**config.mk**
```make
export PLATFORM = asap7
export DESIGN_NAME = mem_stage
export DESIGN_NICKNAME = d
export VERILOG_FILES = /design/src/rtl/mem_stage_pkg.sv /design/src/rtl/mem_stage_mem_wb.sv /design/src/rtl/mem_stage.sv
export SDC_FILE = /design/constraint.sdc
export NUM_CORES = 1
export LEC_CHECK = 0
export BUFFER_PORTS_ARGS = -buffer_cell BUFx4_ASAP7_75t_R
export CAP_MARGIN = 10
export CORE_MARGIN = 1
export CORE_UTILIZATION = 46
export CORNER = BC
export CTS_CLUSTER_DIAMETER = 5
export DETAILED_ROUTE_END_ITERATION = 12
export GPL_ROUTABILITY_DRIVEN = 0
export PLACE_DENSITY = 0.83
export SETUP_SLACK_MARGIN = 40.0
export SLEW_MARGIN = 10
export SYNTH_ARGS = -nofsm -noshare
export SYNTH_HDL_FRONTEND = slang
export SYNTH_SLANG_ARGS = --single-unit
```
**constraint.sdc**
```tcl
# times in ps, capacitances in fF
create_clock -name clk -period 245 [get_ports clk]
set_input_delay 49 -clock clk [delete_from_list [all_inputs] [get_ports clk]]
set_output_delay 49 -clock clk [all_outputs]
set_load 1 [all_outputs]
```
**src/rtl/mem_stage_pkg.sv**
```systemverilog
// Shared types for the MEM stage: FSM encoding, MEM/WB field widths and the
// MEM/WB payload layout used by the top and the pipeline register bank.
package mem_stage_pkg;

  localparam int unsigned REG_W   = 3;
  localparam int unsigned DATA_W  = 32;
  localparam int unsigned BYTE_W  = 8;
  localparam int unsigned TIMER_W = 8;

  typedef enum logic [1:0] {
    IDLE  = 2'd0,
    WAIT  = 2'd1,
    FAULT = 2'd2
  } state_e;

  typedef struct packed {
    logic              valid;
    logic              alu_reg_write;
    logic              mem_reg_write;
    logic [REG_W-1:0]  alu_rd;
    logic [REG_W-1:0]  mem_rd;
    logic [DATA_W-1:0] alu_result;
    logic [DATA_W-1:0] mem_load_data;
  } mem_wb_t;

  function automatic logic [DATA_W-1:0] zext_byte(input logic [BYTE_W-1:0] b);
    return {{(DATA_W-BYTE_W){1'b0}}, b};
  endfunction

  // A bubble kills the slot and its writebacks but leaves the data fields alone.
  function automatic mem_wb_t to_bubble(input mem_wb_t s);
    mem_wb_t r;
    r               = s;
    r.valid         = 1'b0;
    r.alu_reg_write = 1'b0;
    r.mem_reg_write = 1'b0;
    return r;
  endfunction

endpackage

```
**src/rtl/mem_stage_mem_wb.sv**
```systemverilog
// MEM/WB pipeline register bank: enable holds, bubble kills the slot,
// otherwise the incoming bundle is captured.
module pipeline_MEM_WB
  import mem_stage_pkg::*;
(
  input  logic    clk,
  input  logic    rst_n,
  input  logic    en_i,
  input  logic    bubble_i,
  input  mem_wb_t d_i,
  output mem_wb_t q_o
);

  mem_wb_t q_q;

  // NOTE: sequential state uses non-blocking (<=) so every flop samples the
  // pre-edge values regardless of statement order.
  always_ff @(posedge clk or negedge rst_n) begin
    if (!rst_n) begin
      q_q <= '0;
    end else if (en_i) begin
      q_q <= bubble_i ? to_bubble(q_q) : d_i;
    end
  end

  assign q_o = q_q;

endmodule

```
**src/rtl/mem_stage.sv**
```systemverilog
// MEM stage of the two-lane VLIW pipeline: byte load/store over a req/ack
// bus with a timeout FSM, stall generation and the MEM/WB register.
module mem_stage
  import mem_stage_pkg::*;
#(
  parameter int unsigned TIMEOUT_CYCLES = 15
) (
  input  logic              clk,
  input  logic              reset,
  input  logic              p4_pipeline_regWrite,
  input  logic              MEM_flush,
  input  logic              p3_valid,
  input  logic              p3_memRead,
  input  logic              p3_memWrite,
  input  logic              p3_alu_regWrite,
  input  logic              p3_mem_regWrite,
  input  logic [REG_W-1:0]  p3_alu_rd,
  input  logic [REG_W-1:0]  p3_mem_rd,
  input  logic [BYTE_W-1:0] p3_mem_reg_rd,
  input  logic [DATA_W-1:0] p3_alu_aluOut,
  input  logic [DATA_W-1:0] p3_mem_address,
  output logic              dmem_req,
  output logic              dmem_we,
  output logic [DATA_W-1:0] dmem_addr,
  output logic [BYTE_W-1:0] dmem_wdata,
  input  logic              dmem_ack,
  input  logic [BYTE_W-1:0] dmem_rdata,
  output logic              mem_stall,
  output logic              mem_fault,
  output logic              p4_valid,
  output logic              p4_alu_regWrite,
  output logic              p4_mem_regWrite,
  output logic [REG_W-1:0]  p4_alu_rd,
  output logic [REG_W-1:0]  p4_mem_rd,
  output logic [DATA_W-1:0] p4_alu_result,
  output logic [DATA_W-1:0] p4_mem_loadData
);

  localparam logic [TIMER_W-1:0] TIMEOUT_LIMIT = TIMER_W'(TIMEOUT_CYCLES);

  state_e             state_q;
  logic [TIMER_W-1:0] timer_q;
  logic [TIMER_W-1:0] timer_inc;
  logic               acc;
  mem_wb_t            wb_d;
  mem_wb_t            wb_q;

  assign acc       = p3_valid & (p3_memRead | p3_memWrite);
  assign timer_inc = (timer_q == '1) ? timer_q : timer_q + 1'b1;

  always_ff @(posedge clk or negedge reset) begin
    if (!reset) begin
      state_q <= IDLE;
      timer_q <= '0;
    end else begin
      case (state_q)
        IDLE: begin
          if (acc && !dmem_ack) begin
            state_q <= WAIT;
            timer_q <= '0;
          end
        end
        WAIT: begin
          if (dmem_ack) begin
            state_q <= IDLE;
          end else begin
            timer_q <= timer_inc;
            if (timer_inc >= TIMEOUT_LIMIT) state_q <= FAULT;
          end
        end
        FAULT:   state_q <= FAULT;
        default: state_q <= IDLE;
      endcase
    end
  end

  // NOTE: every signal driven here gets a default first so no latch is inferred.
  // Gating with reset makes a request abandoned by reset drop immediately.
  always_comb begin
    dmem_req  = 1'b0;
    mem_stall = 1'b0;
    if (reset) begin
      case (state_q)
        IDLE: begin
          dmem_req  = acc;
          mem_stall = acc & ~dmem_ack;
        end
        WAIT: begin
          dmem_req  = 1'b1;
          mem_stall = acc & ~dmem_ack;
        end
        FAULT: begin
          dmem_req  = 1'b0;
          mem_stall = 1'b1;
        end
        default: begin
          dmem_req  = 1'b0;
          mem_stall = 1'b0;
        end
      endcase
    end
  end

  assign mem_fault  = (state_q == FAULT);
  assign dmem_we    = p3_memWrite;
  assign dmem_addr  = p3_mem_address;
  assign dmem_wdata = p3_mem_reg_rd;

  // A bundle with both read and write set is treated as a store: no load writeback.
  always_comb begin
    wb_d               = '0;
    wb_d.valid         = p3_valid;
    wb_d.alu_reg_write = p3_alu_regWrite & p3_valid;
    wb_d.mem_reg_write = p3_mem_regWrite & p3_valid & ~(p3_memRead & p3_memWrite);
    wb_d.alu_rd        = p3_alu_rd;
    wb_d.mem_rd        = p3_mem_rd;
    wb_d.alu_result    = p3_alu_aluOut;
    wb_d.mem_load_data = zext_byte(dmem_rdata);
  end

  pipeline_MEM_WB u_mem_wb (
    .clk      (clk),
    .rst_n    (reset),
    .en_i     (p4_pipeline_regWrite),
    .bubble_i (MEM_flush | mem_stall),
    .d_i      (wb_d),
    .q_o      (wb_q)
  );

  assign p4_valid        = wb_q.valid;
  assign p4_alu_regWrite = wb_q.alu_reg_write;
  assign p4_mem_regWrite = wb_q.mem_reg_write;
  assign p4_alu_rd       = wb_q.alu_rd;
  assign p4_mem_rd       = wb_q.mem_rd;
  assign p4_alu_result   = wb_q.alu_result;
  assign p4_mem_loadData = wb_q.mem_load_data;

endmodule
```
* Word level (Yosys, flattened, before mapping)
Index checks and enable logic that the tools add are counted.
** Word-level totals
- Input bits :: 96
- Memory bits (writable) :: 0
- Bits in read-only memories :: 0
- Register bits :: 59
- Logic and storage cells :: 49
- Output and inout port bits :: 117
- Memories :: 0
- Latch bits :: 0
** Cells by class
- Reduce and logical (&&, ||, !) cells :: 8
- $add $sub $neg :: 1
- Eq/ne operators :: 6
- Muxes and demuxes :: 13
- Multipliers :: 0
- Shifts and indexed selects :: 0
- Bitwise operators :: 11
- Magnitude comparators :: 1
- Divide/modulo/power cells :: 0
** Operators with widths (number)
- 2-to-1 mux 73 bit :: 1
- 2-to-1 mux 8 bit :: 3
- one-hot mux 8 bit (2 select lines) :: 1
- adder 8 x 1 -> 8 bit, second input constant :: 1
- == test 8 bit, second input constant :: 1
- >= comparator 8 x 4 -> 1 bit, second input constant :: 1
- AND 1 bit :: 6
- 2-to-1 mux 2 bit :: 3
- one-hot mux 2 bit (3 select lines) :: 1
- inequality test 2 bit, second input constant :: 2
- one-hot mux 1 bit (2 select lines) :: 2
- AND reduction 2 bit :: 2
- inequality test 3 bit, second input constant :: 1
- NOT 1 bit :: 3
- AND reduction 3 bit :: 1
- == test 2 x 1 -> 1 bit, second input constant :: 1
- == test 2 bit, second input constant :: 1
- zero test 2 bit :: 1
- 2-to-1 mux 1 bit :: 2
- bitwise OR 1 bit :: 2
- nonzero test 2 bit :: 1
- OR reduction 2 bit :: 1
- logical AND 1 bit :: 1
- zero test 1 bit :: 1

* Longest topological paths before layout
Gate-level depths: netlist of run 1.
- Depth in word-level cells :: 8
- Gate-level depth with buffers :: 7

* Cells and area by module
Synthesis of run 1 repeated with hierarchy kept, for this count alone.
** Unflattened totals
- Cell total of the unflattened synthesis :: 435
- Area, all modules :: 61.426 µm²
** By module, submodules not included
- pipeline_MEM_WB :: area an instance 48.551 µm², cells an instance 319, instances 1, sequential area each 27.673 µm²
- mem_stage :: area an instance 12.874 µm², cells an instance 116, instances 1, sequential area each 3.791 µm²

* Worst setup path before layout of run 1
Ideal clock, no wire load.
- Path kind :: register to register
- Start point :: register timer_q[0]
- End point :: register timer_q[2]
- Buffers on the path :: 0
- Cell stages (with the launch flop) :: 6
- Slack :: 56.0 ps
- Data arrival time :: 174.4 ps
- Data required time :: 230.4 ps
- Cells stage by stage :: DFFASRHQNx1 OR4x2 OR5x1 AO21x2 NAND2x1 AO21x2
** On the way
- Word-level cells in the longest chain between the ends :: 4
- Elaborated cells on any way between the ends :: 5
- Classes of those cells :: 1 x add/sub; 1 x eq/ne; 3 x mux
** RTL lines
- start, declared :: RTL line mem_stage.sv:42 : logic [TIMER_W-1:0] timer_q;
- start signal, assigned :: RTL line mem_stage.sv:67 : timer_q <= timer_inc;
- adder 8 x 1 -> 8 bit or == test 8 bit (tied branches) :: RTL line mem_stage.sv:49 : assign timer_inc = (timer_q == '1) ? timer_q : timer_q + 1'b1;
- 2-to-1 mux 8 bit (*) :: RTL line mem_stage.sv:49
- 2-to-1 mux 8 bit (*) :: RTL line mem_stage.sv:64 : if (dmem_ack) begin
- one-hot mux 8 bit (2 select lines) (*) :: RTL line mem_stage.sv:56 : case (state_q)
Every way passes the cells marked *; elsewhere a longest branch is shown, timed or not. The select of a mux whose other input is x is not followed.
A chain may end at the register's enable or synchronous reset.

* Final worst setup path of run 1
- Start point :: register state_q[0]
- End point :: output dmem_req
** On the way
- Word-level cells in the longest chain between the ends :: 3
- Elaborated cells on any way between the ends :: 4
- Classes of those cells :: 1 x eq/ne; 2 x mux; 1 x reduce/logical
** RTL lines
- start, declared :: RTL line mem_stage.sv:41 : state_e state_q;
- start signal, assigned :: RTL line mem_stage.sv:53 : state_q <= IDLE;
- start signal, assigned :: RTL line mem_stage.sv:59 : state_q <= WAIT;
- start signal, assigned :: RTL line mem_stage.sv:65 : state_q <= IDLE;
- == test 2 x 1 -> 1 bit or zero test 2 bit (tied branches) :: RTL line mem_stage.sv:83 : case (state_q)
- one-hot mux 1 bit (2 select lines) (*) :: RTL line mem_stage.sv:83
- 2-to-1 mux 1 bit (*) :: RTL line mem_stage.sv:82 : if (reset) begin
- end, declared :: RTL line mem_stage.sv:22 : output logic dmem_req,
Every way passes the cells marked *; elsewhere a longest branch is shown, timed or not.

==> results of run 1 <==
## critical path, stage by stage, from the launching register on
cell and delay [ps]:
DFFASRHQNx1 49, INVx1 13, OR2x2 18, AND3x1 19, BUFx4f 13
## power breakdown
| part | internal (mW) | switching, mW | total, mW | leakage (nW) |
|---|---|---|---|---|
| registers | 0.375 | 0.0145 | 0.390 | 7.19 |
| logic | 0.165 | 0.108 | 0.273 | 22.8 |
| clock network | 0.163 | 0.136 | 0.299 | 1.42 |
## area by class of cell
class | count | area (µm²) | area share
clock buffer | 13 | 1.59 | 0.0271
timing repair buffer | 122 | 12.4 | 0.211
sequential | 59 | 22.4 | 0.381
tap | 72 | 2.10 | 0.0357
multi-input combinational | 141 | 13.9 | 0.236
clock inverter | 2 | 0.160 | 0.00273
tie | 83 | 3.63 | 0.0618
inverter | 60 | 2.62 | 0.0447
## through the flow
stage	hold slack (ps)	instances	setup WS, ps	power, mW
3_5_place_dp	43.9	530	35.6	0.672
3_3_place_gp	43.1	530	37.9	0.669
2_1_floorplan	32.1	427	56.0	0.555
5_1_grt	10.0	552	32.9	0.991
4_1_cts	12.1	551	41.2	0.966
6_report	12.8	552	39.1	0.962
## per-layer routing
layer | vias to the layer above | GRT usage | wire (µm)
M1 | 1220 | - | -
M2 | 1702 | 0.172 | 302
M3 | 264 | 0.167 | 460
M4 | 139 | 0.0302 | 116
M5 | 28 | 0.0408 | 92
M6 | 0 | 0.00683 | 4
M7 | - | 0 | 0
## registers in the layout, indices dropped and copies added (netlist names)
signal,cells
u_mem_wb.q_o,49
timer_q,8
state_q,2
## how the worst max path moves through the flow
stage / startpoint / to / slack [ps] / cells past startpoint
floorplan: timer_q[0]$_DFFE_PN0P_ / timer_q[2]$_DFFE_PN0P_ / 56 / 5
CTS: state_q[0]$_DFFE_PN0P_ / dmem_req / 41 / 4
finish: state_q[0]$_DFFE_PN0P_ / dmem_req / 39 / 4
detailed placement: p3_valid / u_mem_wb.q_o[63]$_DFFE_PN0P_ / 36 / 7
global placement: p3_valid / u_mem_wb.q_o[66]$_DFFE_PN0P_ / 38 / 7
global route: state_q[0]$_DFFE_PN0P_ / dmem_req / 33 / 4
## what timing repair did
action                                  4_1_cts  5_1_grt
hold endpoints to repair                      2        0
setup buffers                                 5        1
pin swaps                                     2        2
resized for setup                             2        1
endpoints found under the setup margin        2        2
hold buffers                                  1        0
## Yosys cell counts
| cell type | instances | area (µm²) |
|---|---|---|
| OR4x1 | 3 | 0.306 |
| TIEHIx1 | 1 | 0.0437 |
| DFFASRHQNx1 | 59 | 22.4 |
| OAI22x1 | 3 | 0.437 |
| AND4x1 | 2 | 0.204 |
| AOI22x1 | 1 | 0.146 |
| TIELOx1 | 1 | 0.0437 |
| NAND2x1 | 2 | 0.175 |
| INVx1 | 60 | 2.62 |
| OAI21x1 | 1 | 0.117 |
| AND3x1 | 5 | 0.437 |
| BUFx6f | 3 | 0.437 |
| OA21x2 | 51 | 5.21 |
| AO22x1 | 1 | 0.131 |
| BUFx4f | 4 | 0.467 |
| AO21x1 | 2 | 0.175 |
| OR3x1 | 48 | 4.20 |
| AO32x1 | 2 | 0.233 |
| BUFx2 | 77 | 5.61 |
| OR2x2 | 3 | 0.262 |
| NOR2x2 | 1 | 0.146 |
| AND2x2 | 2 | 0.175 |
| OR4x2 | 1 | 0.117 |
| NOR2x1 | 3 | 0.262 |
| AOI21x1 | 6 | 0.700 |
| OR5x1 | 2 | 0.233 |
| AO21x2 | 2 | 0.204 |
## cells by family (layout without fill, tap and decap cells)
group                  after synthesis  after routing  synth area share
other                                2             83           0.00192
DFF                                 59             59             0.492
buffers and inverters              144            197             0.201
AOI/OAI and AO/OA                   69             69             0.162
and+or+nand+nor                     72             72             0.143
==> qor.yml, run 1 <==
outcome: "finished clean"
worst_slew_pin_slew_ps: 122
dieWidth_um: 11.9
grt_max_degree: 54
die_area_um2: 143
syn_area_um2: 45.5
yosysSeqAreaShare: 0.492
layout-drive-gt1-share: 0.410
fmaxAchievable_mhz: 4860
grt_overflow: 0
worstPathMaxFanout: 3
final_common_cell: "BUFx4"
yosys_warnings: 1
hold_path.class: "in2async"
critPathRequiredTime_ps: 196
clk_latency_ps: 44
rsz0062_at_grt: "true"
power.density_nw_per_um2: 16400
crit_arrival_ps: 157
ys_seq_elements: 59
r2r-end: "timer_q[2]$_DFFE_PN0P_"
endpoint_kind: "output pin"
die_y_um: 11.9
critPathKind: "reg2out"
nets: 572
min_period_ps: 206
cts_buffer_depth: 2
fin_util: 0.612
r2r_start: "timer_q[0]$_DFFE_PN0P_"
cts_root_buf: "BUFx2"
io_buffer_count: 108
wl_per_cell_um: 1.77
ir_drop_v: 0.00444
ys_types: 27
rows: 36
n_antenna_cell: 0
reg2reg_depth: 5
hpwl_um: 739
slew_headroom: 0.617
syn_inst: 346
area_delta_synth_final_pct: 29.2
core_um2: 96.1
finalSetupTns_ps: 0
drt_iter0_drc: 77
vias_per_cell: 6.07
hold_viol_final: 0
fill_cells: 487
h-tree-depth: 3
drc: 0
drtPass1Iterations: 4
timing.final.crit_share: 0.840
r2r_slack_ps: 44
wirelength_um: 976
final_area_um2: 58.7
vias: 3353
start_util: 0.473
cts_buffers: 9
io_pins: 213
cts_tree: "built"
grt_pass1_wl_um: 1510
critPathLaunchType: "flip-flop"
clock_skew_ps: 3.17
p_leak_nw: 31.4
setup_viol: 0
clk_pin_slew_ps: 23
place_area_um2: 56.3
gr-usage-all-layers: 0.0838
drtAntennaViolNets: 0
cap_violations: 0
cts.sinks: 59
syn_area_per_cell_um2: 0.131
slew_viol_final: 0
layout_common_cells: "BUFx4 (106), INVx1 (60), DFFASRHQNx1 (59), TIEHIx1 (59), OA21x2 (51)"
grt_pass1_vias: 3291
Power figures use the tool's default switching activity.
==> inputs of run 2 (changes only) <==
CORE_UTILIZATION = 41   (was 46)
PLACE_DENSITY = 0.78   (was 0.83)
clock period = 180 ps   (was 245 ps; I/O delays follow)
==> run 2 against run 1 <==
Effect of this change: the flow now finishes with violations (setup timing); sequential power rose by 37%; largest cell class unchanged; worst hold slack lost 4.2 ps; power rose by 39%; final area is 11% higher.
==> qor.yml, run 2 (synthesis results as in run 1) <==
n_antenna_cell: 0
h-tree-depth: 3
ir_drop_v: 0.00864
min_period_ps: 193
p_total_mw: 1.33
drtAntennaViolNets: 0
drc: 0
area_delta_synth_final_pct: 43.6
dieWidth_um: 12.5
cts_tree: "built"
largest_reg_flops: 49
grt_use_m3: 0.168
cts_buffer_depth: 2
clock_skew_ps: 4.96
critPathRequiredTime_ps: 144
grtUsagem4: 0.0315
wl_m2_um: 325
multiInputGateArea_um2: 14.0
hold_viol_final: 0
fmaxAchievable_mhz: 5170
critPathKind: "reg2out"
worst-path-buf-inv: 2
setup_viol: 51
grt_pass1_wl_um: 1670
clk_latency_ps: 45
hold_path.class: "in2reg"
layout-drive-gt1-share: 0.487
die_area_um2: 157
vias_per_cell: 6.04
drtPass1Iterations: 2
slowest_delay_ps: 50
core_um2: 107
rows: 38
place_area_um2: 57.9
fill_cells: 550
cts_hold_buffers: 0
p_leak_nw: 38.9
slew_headroom: 0.543
wirelength_um: 1080
grt_pass1_vias: 3658
grtUsagem2: 0.163
wl_per_cell_um: 1.76
seq_area_um2: 22.4
grt_overflow: 0
clk_pin_slew_ps: 23
layout_common_cells: "DFFASRHQNx1 (59), TIEHIx1 (59), BUFx4 (57)"
vias: 3699
worstPathMaxFanout: 3
cap_violations: 0
routed-wl-m4_um: 122
rsz0062_at_grt: "true"
critPathLaunchType: "flip-flop"
violations: "setup timing"
cts_root_buf: "BUFx2"
crit_arrival_ps: 157
worst_path_max_delay_cell: "DFFASRHQNx1"
worst_slew_pin_slew_ps: 146
slew_viol_final: 0
routed-wl-m3_um: 521
cts.sinks: 59
r2r_slack_ps: -13
cts_buffers: 9
cpLargestDelayFamily: "flip-flops"
fin_ws_ps: -13.4
power.density_nw_per_um2: 20400
busiest_layer: "M3"
die_y_um: 12.5
io_buffer_count: 108
path_cells: "INVx1, OR2x2, AND3x1, BUFx4f"
nets: 628
grt_max_degree: 60
timing.final.crit_share: 1.07
start_util: 0.423
endpoint_kind: "output pin"
hpwl_um: 770
outcome: "complete, but fails checks"
gr-usage-all-layers: 0.0840
final_area_um2: 65.3
io_pins: 213
drt_iter0_drc: 61
[run 2: final cells by class]
type / instances / area share
Tap cell: 76 / 0.0340
Clock inverter: 1 / 0.00112
Tie cell: 83 / 0.0556
Clock buffer: 14 / 0.0205
Inverter: 60 / 0.0422
Multi-Input combinational cell: 141 / 0.214
Timing Repair Buffer: 178 / 0.290
Sequential cell: 59 / 0.343
[run 2: worst paths after layout]
kind	from	endpoint	cells after the start
min	p3_valid	u_mem_wb.q_o[72]$_DFFE_PN0P_	2
max reg2reg	state_q[1]$_DFFE_PN0P_	u_mem_wb.q_o[41]$_DFFE_PN0P_	7
max in group asynchronous	reset	u_mem_wb.q_o[41]$_DFFE_PN0P_	2
max	state_q[0]$_DFFE_PN0P_	dmem_req	4
min in group asynchronous	reset	timer_q[6]$_DFFE_PN0P_	2
min reg2reg	u_mem_wb.q_o[71]$_DFFE_PN0P_	u_mem_wb.q_o[71]$_DFFE_PN0P_	2
[run 2: what timing repair did]
action | 4_1_cts | 5_1_grt
setup endpoints to repair | 111 | 111
resized for setup | 76 | 9
gates cloned | 2 | 0
pin swaps | 15 | 7
setup buffers | 32 | 15
[run 2: per-layer routing]
layer	share of wire	up-vias
M1	-	1332
M2	0.30	1911
M3	0.48	279
M4	0.11	155
M5	0.097	22
M6	0.0037	0
M7	0	-
[run 2: power by group]
part           internal [mW]  switching [mW]
clock network          0.164           0.174
logic                  0.288           0.175
registers              0.511          0.0217
total                  0.964           0.371
[run 2: through the flow]
| stage | hold WS [ps] | worst slack, ps | util | std cells | TNS [ps] |
|---|---|---|---|---|---|
| final | 8.61 | -13.4 | 0.607 | 612 | -539 |
| after global routing | 4.36 | -20.3 | 0.607 | 612 | -888 |
| after CTS | 7.19 | -11.1 | 0.593 | 597 | -332 |
| after detailed placement | 47.4 | -12.4 | 0.538 | 548 | -468 |
| after global placement | 46.6 | -9.97 | 0.538 | 548 | -385 |
| after floorplan | 19.1 | -5.13 | - | 427 | -5.13 |
[run 2: worst register-to-register path: stages (launching register included)]
cell and delay, ps:
DFFASRHQNx1 49, INVx1 11, AND2x2 17, OA21x2 19
BUFx3 21, NOR2x2 22, BUFx4f 21, OA21x2 17
==> inputs of run 3 (changes only) <==
SETUP_SLACK_MARGIN = default   (was 40.0)
==> run 3 against run 2 <==
Effect of this change: the flow still finishes with violations (setup timing); final cell count decreased by 5.9%; wire length is 4.0% lower; first-iteration DRC count grew 1.6%; via count decreased by 7.7%; final area decreased by 6.1%; sequential share of layout area rose by 2.2 points; flip-flop and latch count stayed put; register-to-register slack better by 7 ps.
==> qor.yml, run 3 (synthesis results as in run 1) <==
timing.final.crit_share: 1.08
cts_buffers: 9
rsz0062_at_grt: "true"
hpwl_um: 783
n_antenna_cell: 0
dieWidth_um: 12.5
drtAntennaViolNets: 0
reg2reg_depth: 7
crit_arrival_ps: 158
layout-drive-gt1-share: 0.438
endpoint_kind: "output pin"
vias_per_cell: 5.93
r2r-end: "u_mem_wb.q_o[51]$_DFFE_PN0P_"
seq_area_um2: 22.4
fill_cells: 606
violations: "setup timing"
grt_max_degree: 60
fmaxAchievable_mhz: 5170
drtPass1Iterations: 3
wirelength_um: 1040
h-tree-depth: 3
multiInputGateArea_um2: 14.0
critPathKind: "reg2out"
vias: 3416
die_area_um2: 157
io_pins: 213
fin_util: 0.570
core_um2: 107
clock_skew_ps: 3.39
io_buffer_count: 108
wl_per_cell_um: 1.80
layout_common_cells: "BUFx4 (105), INVx1 (59), DFFASRHQNx1 (59), TIEHIx1 (59), OA21x2 (51)"
critPathRequiredTime_ps: 144
area_delta_synth_final_pct: 34.9
drt_iter0_drc: 62
cts_root_buf: "BUFx2"
slew_headroom: 0.606
p_leak_nw: 34.3
grt_pass1_wl_um: 1590
cts_buffer_depth: 2
grt_overflow: 0
hold_path.startpoint: "p3_alu_regWrite"
grt_pass1_vias: 3412
hold_viol_final: 0
hold_path.class: "in2reg"
gr-usage-all-layers: 0.0802
cts_tree: "built"
p_total_mw: 1.30
fin_ws_ps: -13.6
clk_latency_ps: 44
rows: 38
critPathLaunchType: "flip-flop"
ir_drop_v: 0.00783
setup_viol: 30
cts.sinks: 59
cap_violations: 0
die_y_um: 12.5
final_common_cell: "BUFx4"
slew_viol_final: 0
clk_pin_slew_ps: 22
worstPathMaxFanout: 4
power.density_nw_per_um2: 21300
worst_slew_pin_slew_ps: 126
r2r_slack_ps: -6
start_util: 0.423
r2r_start: "state_q[1]$_DFFE_PN0P_"
nets: 591
drc: 0
min_period_ps: 194
largest_reg_flops: 49
holdPathStages: 2
outcome: "complete, but fails checks"
whs_endpoint: "u_mem_wb.q_o[71]$_DFFE_PN0P_"
==> run 3: cell count changes in the layout (fill, tap and decap cells not counted), moves of 2 or more <==
cell    delta
BUFx2      -2
BUFx4f    -47
BUFx3     -37
BUFx8      +2
BUFx4     +48
INVx2      -2
INVx1      +4
==> run 3: worst max path at each step <==
stage	startpoint	endpoint	slack, ps	cells after the start
6_report	state_q[0]$_DFFE_PN0P_	dmem_req	-14	4
5_1_grt	state_q[0]$_DFFE_PN0P_	dmem_req	-22	4
4_1_cts	state_q[0]$_DFFE_PN0P_	dmem_req	-14	4
3_5_place_dp	p3_memWrite	u_mem_wb.q_o[7]$_DFFE_PN0P_	-8	7
3_3_place_gp	p3_memWrite	u_mem_wb.q_o[69]$_DFFE_PN0P_	-5	7
2_1_floorplan	timer_q[0]$_DFFE_PN0P_	timer_q[2]$_DFFE_PN0P_	-5	5
==> run 3: power by group <==
part,switching [mW],internal [mW]
registers,0.0197,0.511
clock network,0.184,0.204
logic,0.152,0.233
==> run 3: final cells by class <==
cell class,count,area share
Tie cell,83,0.0592
Multi-Input combinational cell,142,0.229
Clock inverter,2,0.00285
Sequential cell,59,0.365
Timing Repair Buffer,140,0.240
Clock buffer,14,0.0252
Tap cell,76,0.0361
Inverter,60,0.0430
==> run 3: critical path, stage by stage (launching register included) <==
cell and delay [ps]:
DFFASRHQNx1 51, INVx1 13, OR2x2 16, AND3x1 19, BUFx4f 14
==> run 3: metrics by stage <==
step	cell area [µm²]	std cells	setup TNS, ps	hold WS [ps]	worst slack [ps]
2_1_floorplan	49.0	427	-5.32	19.1	-5.32
3_3_place_gp	58.1	551	-168	46.5	-4.61
3_5_place_dp	58.1	551	-307	46.7	-7.89
4_1_cts	60.3	570	-30.9	8.36	-14.2
5_1_grt	61.3	576	-262	7.28	-21.5
6_report	61.3	576	-108	11.2	-13.6
==> run 3: per-layer routing <==
layer  vias up  track usage  wire, µm
M1        1260            -         -
M2        1753        0.163       346
M3         230        0.157       489
M4         157       0.0315       111
M5          16       0.0420        86
M6           0      0.00411         2
M7           -            0         0
==> run 3: repair_timing <==
action / in CTS / in global routing
setup endpoints to repair: 2 / 52
hold buffers: 0 / 0
gates resized for setup: 7 / 22
pin swaps: 2 / 1
setup buffers: 3 / 1
cloned: 0 / 5
